--- config.mk ---
export PLATFORM = ihp-sg13g2
export DESIGN_NAME = mem_port_arbiter
export DESIGN_NICKNAME = d
export VERILOG_FILES = /design/src/rtl/mem_port_arbiter.sv
export SDC_FILE = /design/constraint.sdc
export NUM_CORES = 1
export LEC_CHECK = 0
export BUFFER_PORTS_ARGS = -buffer_cell sg13g2_buf_2
export CORE_MARGIN = 24
export CORE_UTILIZATION = 53
export CTS_BUF_LIST = sg13g2_buf_8 sg13g2_buf_16
export DETAILED_ROUTE_END_ITERATION = 7
export PLACE_DENSITY = 0.95
export SLEW_MARGIN = 20
export SYNTH_ARGS = -nofsm -noshare
export SYNTH_HDL_FRONTEND = slang
export SYNTH_SLANG_ARGS = --single-unit
--- constraint.sdc ---
create_clock -name clk -period 2.05 [get_ports clk]
set_input_delay 0.41 -clock clk [delete_from_list [all_inputs] [get_ports clk]]
set_output_delay 0.41 -clock clk [all_outputs]
set_load 0.03 [all_outputs]
--- src/rtl/mem_port_arbiter.sv ---
// Two-requester arbiter sharing the data port of the word-addressed memory.
// Define MEM_ARB_ROUND_ROBIN_EN for round-robin tie-breaking (default: requester 0 wins ties).
module mem_port_arbiter #(
    parameter int WIDTH = 16
) (
    input  logic             clk,
    input  logic             rst,
    input  logic             req0,
    input  logic             req1,
    input  logic             we0,
    input  logic             we1,
    input  logic [WIDTH-1:0] addr0,
    input  logic [WIDTH-1:0] addr1,
    input  logic [WIDTH-1:0] wdata0,
    input  logic [WIDTH-1:0] wdata1,
    output logic             ack0,
    output logic             ack1,
    output logic [WIDTH-1:0] rdata0,
    output logic [WIDTH-1:0] rdata1,
    output logic [WIDTH-1:0] mem_addr,
    output logic [WIDTH-1:0] mem_wdata,
    output logic             mem_save,
    input  logic [WIDTH-1:0] mem_rdata,
    output logic             busy
);

    typedef enum logic [1:0] {
        ST_IDLE   = 2'd0,
        ST_ACCESS = 2'd1,
        ST_RESP   = 2'd2
    } state_t;

    state_t           state_r;
    state_t           state_next_s;
    logic             grant_id_s;
    logic             load_cmd_s;
    logic             cmd_id_r;
    logic             cmd_id_d_s;
    logic             cmd_we_r;
    logic             cmd_we_d_s;
    logic [WIDTH-1:0] cmd_addr_r;
    logic [WIDTH-1:0] cmd_addr_d_s;
    logic [WIDTH-1:0] cmd_wdata_r;
    logic [WIDTH-1:0] cmd_wdata_d_s;
    logic             ack0_r;
    logic             ack1_r;
    logic             busy_r;
    logic             mem_save_r;
    logic [WIDTH-1:0] rdata0_r;
    logic [WIDTH-1:0] rdata1_r;
    logic             unused_addr_lsb_s;
`ifdef MEM_ARB_ROUND_ROBIN_EN
    logic             last_winner_r;
`endif

    // Winner selection when the sequencer samples requests
    always_comb begin
        grant_id_s = 1'b0;
        if (req0 && req1) begin
`ifdef MEM_ARB_ROUND_ROBIN_EN
            grant_id_s = ~last_winner_r;
`else
            grant_id_s = 1'b0;
`endif
        end else if (req1) begin
            grant_id_s = 1'b1;
        end else begin
            grant_id_s = 1'b0;
        end
    end

    // Sequencer next-state logic
    always_comb begin
        state_next_s = state_r;
        load_cmd_s   = 1'b0;
        case (state_r)
            ST_IDLE: begin
                if (req0 || req1) begin
                    load_cmd_s   = 1'b1;
                    state_next_s = ST_ACCESS;
                end else begin
                    state_next_s = ST_IDLE;
                end
            end
            ST_ACCESS: state_next_s = ST_RESP;
            ST_RESP:   state_next_s = ST_IDLE;
            default:   state_next_s = ST_IDLE;
        endcase
    end

    // Command register input mux: capture the winner, otherwise hold
    always_comb begin
        cmd_id_d_s    = cmd_id_r;
        cmd_we_d_s    = cmd_we_r;
        cmd_addr_d_s  = cmd_addr_r;
        cmd_wdata_d_s = cmd_wdata_r;
        if (load_cmd_s) begin
            cmd_id_d_s    = grant_id_s;
            cmd_we_d_s    = grant_id_s ? we1    : we0;
            cmd_addr_d_s  = grant_id_s ? addr1  : addr0;
            cmd_wdata_d_s = grant_id_s ? wdata1 : wdata0;
        end else begin
            cmd_id_d_s    = cmd_id_r;
            cmd_we_d_s    = cmd_we_r;
            cmd_addr_d_s  = cmd_addr_r;
            cmd_wdata_d_s = cmd_wdata_r;
        end
    end

    // State, command, strobe and read-data registers
    always_ff @(posedge clk) begin
        if (rst) begin
            state_r     <= ST_IDLE;
            cmd_id_r    <= 1'b0;
            cmd_we_r    <= 1'b0;
            cmd_addr_r  <= {WIDTH{1'b0}};
            cmd_wdata_r <= {WIDTH{1'b0}};
            ack0_r      <= 1'b0;
            ack1_r      <= 1'b0;
            busy_r      <= 1'b0;
            mem_save_r  <= 1'b0;
            rdata0_r    <= {WIDTH{1'b0}};
            rdata1_r    <= {WIDTH{1'b0}};
        end else begin
            state_r     <= state_next_s;
            cmd_id_r    <= cmd_id_d_s;
            cmd_we_r    <= cmd_we_d_s;
            cmd_addr_r  <= cmd_addr_d_s;
            cmd_wdata_r <= cmd_wdata_d_s;
            // Outputs are registered from the state being entered so they line up with it
            ack0_r      <= (state_next_s == ST_RESP) && !cmd_id_r;
            ack1_r      <= (state_next_s == ST_RESP) && cmd_id_r;
            busy_r      <= (state_next_s != ST_IDLE);
            mem_save_r  <= (state_next_s == ST_ACCESS) && cmd_we_d_s;
            if ((state_r == ST_RESP) && !cmd_we_r && !cmd_id_r) begin
                rdata0_r <= mem_rdata;
            end
            if ((state_r == ST_RESP) && !cmd_we_r && cmd_id_r) begin
                rdata1_r <= mem_rdata;
            end
        end
    end

`ifdef MEM_ARB_ROUND_ROBIN_EN
    // Last-winner tracking; reset value 1 makes requester 0 win the first tie
    always_ff @(posedge clk) begin
        if (rst) begin
            last_winner_r <= 1'b1;
        end else if (load_cmd_s) begin
            last_winner_r <= grant_id_s;
        end else begin
            last_winner_r <= last_winner_r;
        end
    end
`endif

    // Memory is word addressed, so the byte-address LSB is dropped
    assign unused_addr_lsb_s = cmd_addr_r[0];
    assign mem_addr          = {1'b0, cmd_addr_r[WIDTH-1:1]};
    assign mem_wdata         = cmd_wdata_r;
    assign mem_save          = mem_save_r;
    assign ack0              = ack0_r;
    assign ack1              = ack1_r;
    assign busy              = busy_r;
    assign rdata0            = rdata0_r;
    assign rdata1            = rdata1_r;

endmodule

# Yosys cells after proc, flatten, opt, wreduce, memory -nomap -nowiden
# Index checks and enable logic that the tools add are counted.
[word_totals]
ff_bits = 72
out_inout_bits = 68
elab_cells = 37
[classes]
eq_ne = 4
muxes = 10
reduce_logical = 12
[op_table]
columns = ["operator", "n"]
rows = [
  ["two-way mux 16 bit", 2],
  ["logical AND 1 bit", 7],
  ["two-way mux 1 bit", 7],
  ["equality test 2 x 1 -> 1 bit (second input constant)", 2],
  ["equality test 2 bit (second input constant)", 2],
  ["one-hot mux 2 bit (2 select lines)", 1],
  ["logical NOT 1 bit", 2],
  ["logical NOT 2 bit", 1],
  ["nonzero test 2 bit", 1],
  ["logical OR 1 bit", 1],
]

# Depth between registers and ports, before layout
# Gate-level depths: netlist of the first run.
[depth]
word_depth = 5
depth_mapped = 6

# Worst setup path after synthesis of the first run
# No wires, ideal clock.
[synth_timing]
kind = "input-to-reg"
start = "input req1"
end = "register cmd_wdata_r[2], in the netlist mem_wdata[2]"
t_arrival_ps = 924
t_required_ps = 1912
slack_ps = 988
cell_stages = 5
path_buffers = 2
path_cell_list = "o21ai_1 buf_8 buf_8 a21oi_2 a221oi_1"
[synth_via]
elab_chain_len = 3
word_cells_on_any_way = 7
classes_between = "mux (5); reduce/logical (2)"
[synth_lines]
columns = ["item", "line", "source"]
rows = [
  ["from (decl)", "9", "input logic req1,"],
  ["two-way mux 1 bit, or another cell as far along", "65", "end else if (req1) begin"],
  ["two-way mux 1 bit, on equally long branches", "59, 78", ""],
  ["two-way mux 16 bit or two-way mux 1 bit (tied branches)", "101, 76", ""],
  ["to (signal assigned)", "117", "cmd_wdata_r <= {WIDTH{1'b0}};"],
  ["to (signal assigned)", "129", "cmd_wdata_r <= cmd_wdata_d_s;"],
  ["to (decl)", "43", "logic [WIDTH-1:0] cmd_wdata_r;"],
]
# Parallel ways exist; a longest one is shown, timed or not.
# A chain may end at the register's enable or synchronous reset.

# Worst setup path after layout of the first run
[layout_timing]
start = "register state_r[0]"
end = "register cmd_wdata_r[15], in the netlist mem_wdata[15]"
[layout_via]
elab_chain_len = 2
[layout_lines]
columns = ["item", "line", "source"]
rows = [
  ["from (decl)", "33", "state_t state_r;"],
  ["from (signal assigned)", "125", "state_r <= state_next_s;"],
  ["logical NOT 2 bit", "76", "case (state_r)"],
  ["two-way mux 1 bit", "76", ""],
]
# No other way between the ends.

==> reports/results.md, run 1 <==
| Step | Quantity | Value |
|:---|:---|:---|
| outcome | Result of the run | finished with violations |
| outcome | Violated checks | max-fanout violations |
| cells and area | Layout overhead on the synthesized area | 43.6% |
| floorplanning | Vertical extent of the die | 155 um |
| clock tree | CTS H-tree depth | 4 |
| clock tree | Post-CTS Setup Bufs | 0 |
| sta | Portion of the clock cycle consumed by the worst path in the final layout | 63.6% |
| sta | Highest Clock Rate | 767 MHz |
| route | Number of nets with antenna violations after detailed routing | 0 |
| clock tree | Number of sinks driven by the clock tree | 71 |
| placement | Count of placed standard cells including taps | 577 |
| sta | Max-slew violation total from the final report | 0 |
| sta | Number of hold violations in the final report | 0 |
| clock tree | Hold-fix buffers, CTS | 0 |
| floorplanning | Total core area | 0.0109 mm2 |
| clock tree | Clock transition at the register clock pins on the worst setup and hold paths after CTS | 0.03 ns |
| clock tree | Clock Latency Late Sink | 0.29 ns |
| logic synthesis | Synth Cell Area | 0.00605 mm2 |
| logic synthesis | Synth top area share | 57.5% |
| route | Final wirelength | 15.9 mm |
| floorplanning | Number of rows created at floorplan | 27 |
| cells and area | Final core utilization | 79.9% |
| floorplanning | Total Die Area | 0.0240 mm2 |
| logic synthesis | Synthesized netlist cell count | 348 |
| power | Power Dens Cells | 467 mW/mm2 |
| logic synthesis | Post-synth cell types | 25 |
| sta | Min setup slack post-route | 0.746 ns |
| worst setup path | Critical Path End | mem_wdata[15] |
| cells and area | Diode insertion count for antenna repair | 0 |
| power | Peak VDD IR | 4100 uV |
| placement | Worst setup timing slack at the placement stage | 0.519 ns |
| route | DRC errors left | 0 |
| logic synthesis | Primary FF master, synth | dfrbpq_1 |
| global route | Pin count of the biggest net entering global routing | 17 |
| global route | Number of global-route vias before repair | 3292 |
| clock tree | Root Buffer Master | buf_8 |
| worst setup path | Critical path class | reg -> reg |
| sta | Unrepaired setup endpoints after global routing | false |
| logic synthesis | Share of the yosys chip area belonging to registers | 57.5% |
| sta | Tmin final | 1.30 ns |
| cells and area | Share of layout cells above drive strength 1 | 32.3% |
| sta | Setup TNS after final layout | 0 ns |
| clock tree | CTS tree | done |
| worst setup path | Peak fanout along the critical path | 8 |
| route | Detail-routed net length per standard cell | 26.4 um |
| sta | Slew headroom | 82.2% |
| route | DR vias/cell | 5.27 |
| worst setup path | Required time reported for the critical path endpoint | 2.18 ns |
| route | Detailed-route via count | 3180 |
| clock tree | TritonCTS buffer count | 17 |
| logic synthesis | Post-synthesis register bit count | 71 |
| placement | HPWL after detailed placement | 13.1 mm |
| global route | Overall track demand over capacity in global routing | 9.12% |
| worst setup path | Terminus of the critical flop-to-flop path | mem_wdata[15] |
| worst setup path | Endpoint type of the worst setup path | flip-flop |
| worst setup path | Cells on worst reg2reg path | 7 |
| worst setup path | Startpoint of the most critical setup path | state_r[0] |
| global route | Global-route wire length before repair | 23.8 mm |
| worst setup path | Startpoint types | flip-flop |
| floorplanning | Initial core utilization | 55.7% |
| power | Static power due to leakage | 206 nW |
| logic synthesis | Post-synthesis area per instance | 17.4 um2 |
| route | Count of routing violations after the opening detailed-route iteration | 232 |
| sta | Pin slew with the least headroom to its limit | 0.446 ns |
| cells and area | Layout net count | 682 |
| placement | Final GP Congestion | 0.597 |
| power | Post-route total power | 0.00406 W |
| floorplanning | Well Taps | 0 |
| worst setup path | Data arrival at the endpoint of the critical path | 1.43 ns |
| clock tree | Post-CTS sizing | 0 |
| floorplanning | # IOs | 154 |
| global route | Initial antenna violation count | 0 |
| global route | GRT Residual Overflow | 0 |
| clock tree | Maximum number of buffers from clock root to sink | 2 |
| sta | Setup Viol. Count Final | 0 |
| placement | Number of buffers added on ports | 150 |
| cells and area | Layout Cells excl Fill | 603 |
| worst setup path | Worst reg2reg setup slack | 0.75 ns |
| sta | Number of max-fanout violations in the final report | 1 |
| sta | Post-Route Skew | 0.00628 ns |
| min path | Worst Hold Class | reg -> reg |
| floorplanning | Die Wd | 155 um |
| logic synthesis | Number of synthesis warnings | 1 |
| route | Length of the first detailed-routing pass in iterations | 4 |
| flow run | Max cap viols | 0 |
| logic synthesis | Cells taking the most area after synthesis | dfrbpq_1 (57%), nand2_1 (10%), a21oi_1 (7.5%) |
| worst setup path | Reg2Reg Launch Point | state_r[0] |
| logic synthesis | Library cell occupying the most area in the post-synthesis netlist | dfrbpq_1 |
[logic make-up (layout without fill, tap and decap cells)]
kind of cell    after synthesis  in the layout  share of synthesized area, %
buf+inv                      62            247                          8.06
compound gates               96             96                          18.3
simple gates                115            115                          15.3
mux                           2              2                         0.600
other cells                   2             72                         0.240
flops                        71             71                          57.5
[cell usage in the layout, fill, tap and decap left out, drive strengths merged]
| master | n |
|---|---|
| nor3 | 2 |
| o21ai | 2 |
| nor2 | 7 |
| nor4 | 1 |
| nand3 | 1 |
| tiehi | 71 |
| buf | 206 |
| nand2 | 95 |
| a221oi | 30 |
| a21oi | 64 |
| nor2b | 4 |
| mux2 | 2 |
| inv | 41 |
| and2 | 2 |
| tielo | 1 |
| nand2b | 1 |
| and3 | 1 |
| dfrbpq | 71 |
| nand3b | 1 |
[how the worst min path moves through the flow]
stage | from | endpoint | slack [ns] | cells after the start
2_1_floorplan | cmd_id_r | ack0 | 0.30 | 1
3_3_place_gp | rdata1[8] | rdata1[8] | 0.29 | 2
3_5_place_dp | rdata1[4] | rdata1[4] | 0.29 | 2
4_1_cts | mem_rdata[14] | rdata0[14] | 0.29 | 3
5_1_grt | mem_rdata[10] | rdata0[10] | 0.28 | 3
6_report | rdata1[8] | rdata1[8] | 0.30 | 2
[per-layer routing]
metal	vias to the layer above	share of wire (%)	track usage (%)	wire length, um
Metal1	1659	-	-	-
Metal2	1434	51	22.6	8080
Metal3	87	46	14.5	7280
Metal4	0	3.6	0.285	578
Metal5	-	0	0	0
[registers in the layout, indices dropped and copies added (netlist names)]
register    cells
rdata0         16
cmd_we_r        1
busy            1
mem_wdata      16
ack0            1
cmd_id_r        1
cmd_addr_r     15
state_r         2
ack1            1
mem_save        1
rdata1         16
[where the power goes]
| group | switching [W] | internal [W] | total (W) |
|---|---|---|---|
| Sequential | 0.0000323 | 0.00199 | 0.00202 |
| Combinational | 0.000249 | 0.000145 | 0.000394 |
| Clock | 0.000472 | 0.00118 | 0.00165 |
[critical path, stage by stage, from the launching register on]
cell and delay (ns):
dfrbpq_1 0.23, nor2_2 0.07, o21ai_1 0.05, buf_1 0.18
buf_1 0.17, buf_1 0.18, a21oi_1 0.07, a221oi_1 0.18
[synth_stat cells (2+ instances only)]
cell	n
nor3_1	2
o21ai_1	2
buf_1	13
inv_1	32
mux2_1	2
and2_1	2
nor2_2	3
a21oi_2	14
a221oi_1	30
nand2_1	85
nor2b_1	4
nor2_1	4
dfrbpq_1	71
a21oi_1	50
buf_2	10
buf_8	3
buf_4	4
nand2_2	10
[final cells by class]
| cell class | count | area, um2 |
|---|---|---|
| repair buffers | 189 | 1640 |
| clock buffers | 17 | 749 |
| flip-flops and latches | 71 | 3480 |
| fillers | 421 | 2190 |
| clock inverters | 9 | 49.0 |
| multi-input cells | 213 | 2070 |
| tie cells | 72 | 523 |
| inverters | 32 | 174 |
[per-stage QoR]
| step | hold slack, ns | cell area [um2] |
|---|---|---|
| global route | 0.282 | 8690 |
| CTS | 0.286 | 8690 |
| finish | 0.297 | 8690 |
| detailed placement | 0.291 | 7890 |
| global placement | 0.285 | 7890 |
| floorplan | 0.299 | 6560 |
Power figures use the tool's default switching activity.
==> run 2, diff against run 1 <==
--- a/config.mk
+++ b/config.mk
@@ -5,12 +5,13 @@
 export SDC_FILE = /design/constraint.sdc
 export NUM_CORES = 1
 export LEC_CHECK = 0
+export ABC_AREA = 1
 export BUFFER_PORTS_ARGS = -buffer_cell sg13g2_buf_2
 export CORE_MARGIN = 24
-export CORE_UTILIZATION = 53
+export CORE_UTILIZATION = 51
 export CTS_BUF_LIST = sg13g2_buf_8 sg13g2_buf_16
 export DETAILED_ROUTE_END_ITERATION = 7
-export PLACE_DENSITY = 0.95
+export PLACE_DENSITY = 0.9
 export SLEW_MARGIN = 20
 export SYNTH_ARGS = -nofsm -noshare
 export SYNTH_HDL_FRONTEND = slang
==> constraint.sdc (replaced) <==
create_clock -name clk -period 1.4 [get_ports clk]
set_input_delay 0.28 -clock clk [delete_from_list [all_inputs] [get_ports clk]]
set_output_delay 0.28 -clock clk [all_outputs]
set_load 0.03 [all_outputs]
==> run 2 against run 1 <==
Compared with the run above:
- the flow still finishes with violations (max-fanout violations)
- fmax up 24%
- global-route usage down 0.80 points
- worst hold slack worse by 0.15 ns
- sequential share of layout area down 4.4 points
- sequential power up 47%
- synthesized cell count up 43%
- cell count up 27%
- power up 52%
- utilization down 6.2 points
- count of clock-buffer cells in the layout unchanged
- largest cell class unchanged
==> reports/results.md, run 2 <==
| Step | Quantity | Value | Delta |
|:---|:---|:---|:---|
| outcome | Result of the run | finished with violations |  |
| outcome | Violated checks | max-fanout violations |  |
| logic synthesis | Post-synthesis share of cell area spent on xor and xnor gates | 0% | unchanged |
| logic synthesis | Compound-cell area share of the yosys netlist | 0.391% | -18 points |
| route | Number of nets with antenna violations after detailed routing | 0 | unchanged |
| worst setup path | Max stage delay on crit path | 0.21 ns | -0.02 ns |
| route | Detailed-route via count | 3679 | +16% |
| power | Peak VDD IR | 10900 uV | +170% |
| min path | Worst hold path depth | 2 | unchanged |
| floorplanning | Die Wd | 165 um | +6.5% |
| clock tree | Hold-fix buffers, CTS | 0 | unchanged |
| worst setup path | Data arrival at the endpoint of the critical path | 1.23 ns | -0.20 ns |
| logic synthesis | Post-synth cell types | 18 | -28% |
| placement | Number of buffers added on ports | 150 | unchanged |
| sta | Unrepaired setup endpoints after global routing | false |  |
| sta | Number of hold violations in the final report | 0 | unchanged |
| route | Detail-routed net length per standard cell | 21.6 um | -18% |
| global route | Initial antenna violation count | 0 | unchanged |
| worst setup path | Peak fanout along the critical path | 7 | -1 |
| logic synthesis | Synth Cell Area | 0.00697 mm2 | +15% |
| clock tree | Clock transition at the register clock pins on the worst setup and hold paths after CTS | 0.03 ns | about the same |
| route | DRC errors left | 0 | unchanged |
| min path | Worst Hold Class | in -> reg |  |
| cells and area | Area of the multi-input gates | 0.00301 mm2 | +45% |
| cells and area | Filler cells | 622 | +48% |
| logic synthesis | Dominant combinational cell family by area after synthesis | simple AND/OR/NAND/NOR gates |  |
| worst setup path | Critical path class | reg -> reg |  |
| route | Count of routing violations after the opening detailed-route iteration | 252 | +8.6% |
| floorplanning | Vertical extent of the die | 165 um | +6.5% |
| flow run | Max cap viols | 0 | unchanged |
| placement | Final GP Congestion | 0.590 | -1.2% |
| global route | GRT Residual Overflow | 0 | unchanged |
| route | Final wirelength | 16.5 mm | +3.5% |
| worst setup path | Endpoint type of the worst setup path | flip-flop |  |
| worst setup path | Required time reported for the critical path endpoint | 1.57 ns | -0.61 ns |
| clock tree | Post-CTS sizing | 0 | unchanged |
| worst setup path | Cells on worst reg2reg path | 6 | -1 |
| sta | Portion of the clock cycle consumed by the worst path in the final layout | 75.2% | +12 points |
| logic synthesis | Cells taking the most area after synthesis | dfrbpq_1 (50%), nand2_1 (17%), nand2b_1 (7.6%) |  |
| cells and area | Layout net count | 842 | +23% |
| logic synthesis | Synth top area share | 49.9% | -7.5 points |
| floorplanning | Total Die Area | 0.0272 mm2 | +13% |
| sta | Number of max-fanout violations in the final report | 1 | unchanged |
| floorplanning | # IOs | 154 | unchanged |
| clock tree | Number of sinks driven by the clock tree | 71 | unchanged |
| logic synthesis | Number of synthesis warnings | 1 | unchanged |
| placement | Count of placed standard cells including taps | 737 | +28% |
| logic synthesis | Share of the yosys chip area belonging to registers | 49.9% | -7.5 points |
| cells and area | Diode insertion count for antenna repair | 0 | unchanged |
| sta | Max-slew violation total from the final report | 0 | unchanged |
| sta | Highest Clock Rate | 950 MHz | +24% |
| power | Power Dens Cells | 634 mW/mm2 | +36% |
| power | Static power due to leakage | 286 nW | +39% |
| sta | Setup TNS after final layout | 0 ns | unchanged |
| logic synthesis | Ranking of synthesized cells by instance count | nand2_1 (164), dfrbpq_1 (71), nor2_1 (65) |  |
| clock tree | Maximum number of buffers from clock root to sink | 2 | unchanged |
| clock tree | Clock Latency Late Sink | 0.29 ns | about the same |
| cells and area | Layout Cells excl Fill | 763 | +27% |
| sta | Slew headroom | 92.0% | +9.8 points |
| logic synthesis | Simple-gate portion of the synthesized area | 42.8% | +28 points |
| logic synthesis | Share of cell area taken by muxes after synthesis | 0% | -0.60 points |
| sta | Min setup slack post-route | 0.348 ns | -0.399 ns |
| worst setup path | Cells traversed along the worst timing path | buf_1 -> buf_1 -> buf_1 -> nand4_1 -> nand2_1 -> nor2b_1 |  |
| sta | Tmin final | 1.05 ns | -0.251 ns |
| sta | Setup Viol. Count Final | 0 | unchanged |
| route | Length of the first detailed-routing pass in iterations | 4 | unchanged |
| worst setup path | Startpoint types | flip-flop |  |
| clock tree | CTS H-tree depth | 4 | unchanged |
| cells and area | Layout overhead on the synthesized area | 40.0% |  |
| floorplanning | Number of rows created at floorplan | 30 | +11% |
| clock tree | CTS tree | done |  |
| logic synthesis | Most repeated cell in the gate-level netlist after synthesis | nand2_1 |  |
| clock tree | TritonCTS buffer count | 17 | unchanged |
| logic synthesis | Primary FF master, synth | dfrbpq_1 |  |
| global route | Global-route wire length before repair | 25.1 mm | +5.5% |
| sta | Pin slew with the least headroom to its limit | 0.201 ns | -0.245 ns |
| cells and area | Most frequent cells in the layout | nand2_1 (164), buf_2 (153), dfrbpq_1 (71), tiehi (71), nor2_1 (65) |  |
| cells and area | Share of layout cells above drive strength 1 | 24.2% | -8.1 points |
| worst setup path | Standard cell with the maximum stage delay on the critical path | dfrbpq_1 |  |
| logic synthesis | Synthesized netlist cell count | 496 | +43% |
| logic synthesis | Post-synthesis area per instance | 14.0 um2 | -19% |
| route | DR vias/cell | 4.82 | -8.6% |
| logic synthesis | Library cell occupying the most area in the post-synthesis netlist | dfrbpq_1 |  |
| placement | HPWL after detailed placement | 13.6 mm | +3.6% |
| cells and area | Most common cell after layout, fill and taps aside | nand2_1 |  |
| clock tree | Root Buffer Master | buf_8 |  |
| floorplanning | Well Taps | 0 | unchanged |
| sta | Post-Route Skew | 0.00681 ns | +0.000531 ns |
| global route | Overall track demand over capacity in global routing | 8.33% | -0.80 points |
| global route | Number of global-route vias before repair | 3851 | +17% |
| floorplanning | Initial core utilization | 52.7% | -3.0 points |
| floorplanning | Total core area | 0.0132 mm2 | +22% |
| clock tree | Post-CTS Setup Bufs | 0 | unchanged |
| logic synthesis | Post-synthesis register bit count | 71 | unchanged |
| cells and area | Combined flip-flop and latch cell area | 0.00348 mm2 | unchanged |
| worst setup path | Library cell appearing most often on the critical path | buf_1 |  |
| placement | Worst setup timing slack at the placement stage | 0.233 ns | -0.287 ns |
| global route | Pin count of the biggest net entering global routing | 17 | unchanged |
==> run 2: report_power, final <==
group	internal, W	total, W	switching, W
Sequential	0.00292	0.00297	0.0000435
Clock	0.00172	0.00242	0.000698
Combinational	0.000325	0.000790	0.000464
==> run 2: cell families (layout without fill, tap and decap cells) <==
logic type,Yosys count,after routing
DFF,71,71
buffers and inverters,56,253
AOI/OAI and AO/OA,3,3
other,2,72
and+or+nand+nor,364,364
==> run 2: critical path: cells and delay by family, from the launching register on <==
kind	cells	cell delay (ns)
flops	1	0.21
buf+inv	3	0.47
simple gates	3	0.26
==> run 2: path summary, 6_finish.rpt <==
| path | from | endpoint | slack, ns |
|---|---|---|---|
| min | rst | cmd_id_r | 0.14 |
| min reg2reg | cmd_we_r | cmd_we_r | 0.32 |
| max | state_r[1] | rdata1[2] | 0.35 |
| max reg2reg | state_r[1] | rdata1[2] | 0.35 |
==> run 2: final cells by class <==
| type | instances | share of cell area (%) |
|---|---|---|
| tie | 72 | 5.36 |
| multi-input combinational | 367 | 30.9 |
| inverter | 22 | 1.23 |
| timing repair buffer | 205 | 18.7 |
| clock buffer | 17 | 7.69 |
| sequential | 71 | 35.7 |
| clock inverter | 9 | 0.502 |
==> run 2: metal layers <==
metal   wire length, um  track usage (%)
Metal5                2                0
Metal4              401            0.118
Metal3             7170             12.6
Metal2             8910             21.6
==> run 2: per-stage QoR <==
stage	area [um2]	hold WS (ns)	util (%)	power [W]
after global placement	8950	0.302	67.7	0.00374
after global routing	9750	0.140	73.7	0.00640
after CTS	9750	0.134	73.7	0.00622
final	9750	0.144	73.7	0.00618
after detailed placement	8950	0.310	67.7	0.00377
after floorplan	7470	0.286	-	0.00349
